<file path="config.mk">
export PLATFORM = asap7
export DESIGN_NAME = cuckoo_probe_sequencer
export DESIGN_NICKNAME = d
export VERILOG_FILES = /design/src/rtl/cuckoo_probe_sequencer.sv
export SDC_FILE = /design/constraint.sdc
export NUM_CORES = 1
export LEC_CHECK = 0
export BUFFER_PORTS_ARGS = -buffer_cell BUFx2_ASAP7_75t_R
export CORE_MARGIN = 1
export CORE_UTILIZATION = 49
export CORNER = TC
export DETAILED_ROUTE_END_ITERATION = 16
export GPL_TIMING_DRIVEN = 0
export HOLD_SLACK_MARGIN = 2.0
export PLACE_DENSITY = 0.9
export REMOVE_ABC_BUFFERS = 1
export SYNTH_ARGS = -nofsm -noshare
export SYNTH_HDL_FRONTEND = slang
export SYNTH_SLANG_ARGS = --single-unit
</file>
<file path="constraint.sdc">
# times in ps, capacitances in fF
create_clock -name clk -period 340 [get_ports clk]
set_input_delay 51 -clock clk [delete_from_list [all_inputs] [get_ports clk]]
set_output_delay 51 -clock clk [all_outputs]
set_load 2 [all_outputs]
</file>
<file path="src/rtl/cuckoo_probe_sequencer.sv">
// Cuckoo page-table lookup sequencer: walks hash ways, reads buckets, reports hit/miss.
// Optional macro HASH_PIPE_EN registers the hash before the bucket RAM address (3-cycle probe).
module cuckoo_probe_sequencer #(
    parameter int unsigned VPN_BITS  = 45,
    parameter int unsigned HASH_BITS = 32,
    parameter int unsigned IDX_BITS  = 10,
    parameter int unsigned NUM_WAYS  = 4
) (
    input  logic                clk,
    input  logic                reset,
    input  logic                req_valid,
    output logic                req_ready,
    input  logic [VPN_BITS-1:0] req_vpn,
    output logic [VPN_BITS-1:0] hash_vpn,
    output logic [1:0]          hash_id,
    input  logic [HASH_BITS-1:0] hash_out,
    output logic                mem_rd_en,
    output logic [IDX_BITS-1:0] mem_rd_addr,
    input  logic [VPN_BITS:0]   mem_rd_data,
    output logic                resp_valid,
    input  logic                resp_ready,
    output logic                resp_hit,
    output logic [1:0]          resp_way,
    output logic [IDX_BITS-1:0] resp_index
);

`ifdef HASH_PIPE_EN
    typedef enum logic [2:0] {S_IDLE, S_HASH, S_HREG, S_CMP, S_RESP} state_t;
`else
    typedef enum logic [1:0] {S_IDLE, S_HASH, S_CMP, S_RESP} state_t;
`endif

    localparam logic [1:0] LAST_WAY = 2'(NUM_WAYS - 1);

    state_t              state_q, state_d;
    logic [VPN_BITS-1:0] vpn_q, vpn_d;
    logic [1:0]          way_q, way_d;
    logic [IDX_BITS-1:0] idx_q, idx_d;
    logic                hit_q, hit_d;
    logic [1:0]          rway_q, rway_d;
    logic [IDX_BITS-1:0] rindex_q, rindex_d;
    logic                tag_hit;
    logic                unused_hash;

`ifdef HASH_PIPE_EN
    logic [IDX_BITS-1:0] hash_q, hash_d;
`endif

    // Only the low IDX_BITS of the hash address the bucket table.
    assign unused_hash = ^hash_out;

    assign tag_hit    = mem_rd_data[VPN_BITS] && (mem_rd_data[VPN_BITS-1:0] == vpn_q);
    assign hash_vpn   = vpn_q;
    assign hash_id    = way_q;
    assign resp_valid = (state_q == S_RESP);
    assign resp_hit   = hit_q;
    assign resp_way   = rway_q;
    assign resp_index = rindex_q;

    always_ff @(posedge clk) begin
        if (reset) begin
            state_q  <= S_IDLE;
            vpn_q    <= '0;
            way_q    <= '0;
            idx_q    <= '0;
            hit_q    <= 1'b0;
            rway_q   <= '0;
            rindex_q <= '0;
`ifdef HASH_PIPE_EN
            hash_q   <= '0;
`endif
        end else begin
            state_q  <= state_d;
            vpn_q    <= vpn_d;
            way_q    <= way_d;
            idx_q    <= idx_d;
            hit_q    <= hit_d;
            rway_q   <= rway_d;
            rindex_q <= rindex_d;
`ifdef HASH_PIPE_EN
            hash_q   <= hash_d;
`endif
        end
    end

    always_comb begin
        state_d     = state_q;
        vpn_d       = vpn_q;
        way_d       = way_q;
        idx_d       = idx_q;
        hit_d       = hit_q;
        rway_d      = rway_q;
        rindex_d    = rindex_q;
        req_ready   = 1'b0;
        mem_rd_en   = 1'b0;
        mem_rd_addr = '0;
`ifdef HASH_PIPE_EN
        hash_d      = hash_q;
`endif
        case (state_q)
            S_IDLE: begin
                req_ready = 1'b1;
                if (req_valid) begin
                    vpn_d   = req_vpn;
                    way_d   = '0;
                    state_d = S_HASH;
                end
            end
            S_HASH: begin
`ifdef HASH_PIPE_EN
                hash_d      = hash_out[IDX_BITS-1:0];
                state_d     = S_HREG;
`else
                mem_rd_en   = 1'b1;
                mem_rd_addr = hash_out[IDX_BITS-1:0];
                idx_d       = hash_out[IDX_BITS-1:0];
                state_d     = S_CMP;
`endif
            end
`ifdef HASH_PIPE_EN
            S_HREG: begin
                mem_rd_en   = 1'b1;
                mem_rd_addr = hash_q;
                idx_d       = hash_q;
                state_d     = S_CMP;
            end
`endif
            S_CMP: begin
                if (tag_hit) begin
                    hit_d    = 1'b1;
                    rway_d   = way_q;
                    rindex_d = idx_q;
                    state_d  = S_RESP;
                end else if (way_q == LAST_WAY) begin
                    hit_d    = 1'b0;
                    rway_d   = '0;
                    rindex_d = idx_q;
                    state_d  = S_RESP;
                end else begin
                    way_d    = way_q + 2'd1;
                    state_d  = S_HASH;
                end
            end
            S_RESP: begin
                if (resp_ready) begin
                    state_d = S_IDLE;
                end
            end
            default: state_d = S_IDLE;
        endcase
    end

endmodule
</file>
==> impl_results.md <==
- IO Pins: 200
- Clk sinks: 72
- Synth async-reset ratio: 0%
- Chip height: 12.5 um
- Largest net degree at the start of global routing: 38
- Top cells by area, synth: DFFHQNx1, OA211x2, NAND2x1
- Syn avg cell area: 0.132 um2
- Startpoint type of the worst setup path: register
- Dominant synthesized flop cell: DFFHQNx1
- Most frequent cells after synthesis: INVx1, DFFHQNx1, OA211x2
- Post-Place Cell Area: 68.2 um2
- Max-slew violations: 0
- Worst Tran Pin Value: 109 ps
- Worst setup path category: register to register
- RSZ-0062 raised after global routing: false
- Flop2flop setup slack: 7 ps
- Dpl hpwl: 1060 um
- Max_cap viols: 0
- Finished Core Util: 65.3%
- Worst reg2reg path endpoint: resp_way[0]
- Clock Skews: 7.37 ps
- DR vias: 4382
- Setup ws final: 7.30 ps
- Area delta synth->final: 29.1%
- DRC viols: 0
- Hold Path Class: primary input to register
- Reg2reg path depth: 7
- Hold depth: 2
- Overall Global Routing Usage: 10.1%
- Run status: finished clean
- TritonRoute pass-1 iters: 3
- Post-Layout Inst Area: 70.2 um2
- Reg2reg start: hash_vpn[30]
- Synthesized cell area: 54.3 um2
- Max Freq: 3010 MHz
- Crit path max fanout: 12
- Antenna-violating nets left: 0
- Die area: 157 um2
- Share of the synthesized area in the top cell type: 38.6%
- Port bufs: 177
- Global-route wire length before repair: 2000 um
- CTS tree: built
- Final worst-path cycle share: 97.9%
- Lkg Pwr: 61.4 nW
- Max rail drop VDD: 3.40 mV
- Power Density: 8370 nW/um2
- Final setup fails: 0
- Hold_buf cts: 0
- Synth Register Bits: 72
- Clock Latency Late Sink: 66 ps
- Routing usage on M3: 18.9%
- Diode count: 0
- Hold Path Origin: reset
- Largest area contributor in the netlist: DFFHQNx1
- Vias in the first global route: 4388
- Fraction of layout cells with a size suffix above 1: 54.9%
- Row count: 38
- Worst EP arrival: 395 ps
- Final hold vios: 0
- TritonCTS buffer count: 9
- DR iter-0 viols: 92
- DIE WIDTH: 12.5 um
- Via-to-Cell Ratio: 6.63
- GP Congestion: 0.569
- Starting density of the core: 50.6%
- Worst-path clk slew: 36 ps
- Detailed-route wire length: 1290 um
- Yosys warnings: 1
- Layout net count: 707
- Most common cell in the netlist: INVx1
- Max H-tree Level: 3
- Required time of the critical path: 403 ps
- Clk root buf: BUFx2
- Unique masters post-synth: 35
- Clk buf depth: 2
- Post-Synthesis Cells: 412
- Mean routed wirelength per cell: 1.95 um
- Nature of the critical path endpoint: register
- Sequential-to-total area share from yosys stat: 38.6%
- GRT busiest layer: M2
- Pre-CTS setup slack: -60.0 ps
- Slew headroom: 65.9%
- Final min period: 333 ps
- Hold-critical path endpoint: state_q[1]
- Core area: 107 um2
- GRT overflow: 0
- M2 usage: 19.0%
- GR M4 Demand/Resource: 7.01%
==> repair_timing <==
action,4_1_cts,5_1_grt
pin swaps,1,1
setup buffers,2,1
resized for setup,3,2
endpoints found under the hold margin,0,0
setup endpoints to repair,30,14
==> layer usage <==
layer	wire length (um)	up-vias	share of wire (%)
M7	0	-	0
M6	0	0	0
M5	104	0	8.0
M4	215	97	17
M3	560	312	43
M2	411	2241	32
M1	-	1732	-
==> per-stage QoR <==
step | hold slack, ps | power, mW | std cells | TNS [ps]
after global placement | 67.9 | 0.440 | 638 | -4219
after CTS | 3.92 | 0.588 | 660 | 0
after detailed placement | 69.6 | 0.444 | 642 | -738
after floorplan | 45.7 | 0.388 | 385 | -1785
final | 6.92 | 0.587 | 661 | 0
after global routing | 2.88 | 0.605 | 661 | 0
==> where the power goes <==
| group | internal, mW | switching, mW |
|---|---|---|
| registers | 0.270 | 0.0212 |
| logic | 0.0801 | 0.0620 |
| clock network | 0.0636 | 0.0901 |
==> worst max-delay path by stage <==
| stage | from | endpoint | slack (ps) | cells past startpoint |
|---|---|---|---|---|
| 4_1_cts | hash_vpn[23] | resp_index[9] | 0.5 | 7 |
| 6_report | hash_vpn[30] | resp_way[0] | 7 | 7 |
| 3_5_place_dp | hash_vpn[23] | resp_way[0] | -60 | 6 |
| 3_3_place_gp | state_q[1] | hash_id[0] | -109 | 5 |
| 2_1_floorplan | state_q[1] | hash_id[0] | -71 | 5 |
| 5_1_grt | hash_vpn[30] | resp_way[0] | 2 | 7 |
==> kinds of logic after synthesis <==
logic type / Yosys count / share of synthesized area, %
AO/OA/AOI/OAI: 116 / 27.8
XOR/XNOR: 14 / 4.16
buffers and inverters: 102 / 10.6
flip-flops: 72 / 38.6
AND/OR/NAND/NOR: 108 / 18.8
==> sequential cells by signal, indices dropped and copies added (netlist names) <==
name,count
hash_id,2
hash_vpn,45
idx_q,10
resp_hit,1
resp_index,10
resp_way,2
state_q,2
==> cells in the final DEF (no fill, tap or decap), types with 4 or more instances in the layout <==
master    instances
AND5x1            5
OA21x2           14
AO211x2          10
BUFx2           187
AO21x1            5
OR2x2             5
XOR2x2           12
AOI22x1           6
OA211x2          59
AND3x1           12
NOR2x1           16
AO221x1           4
NAND2x1          57
AOI21x1           4
OA22x2            5
INVx1            73
DFFHQNx1         70
==> critical path: stages, from the launching register on <==
cell	delay, ps
DFFHQNx1	73
OA222x2	43
AND5x1	42
AND4x2	42
AND3x4	43
AOI21x1	19
BUFx3	28
AO32x2	37
==> cell type report <==
class	count	area [um2]
fill	531	37.3
multi-input combinational	238	27.6
sequential	72	21.0
timing repair buffer	184	14.4
inverter	75	3.31
tap	76	2.22
clock buffer	13	1.25
clock inverter	3	0.262
No activity file was read; power rests on OpenSTA's default activity.
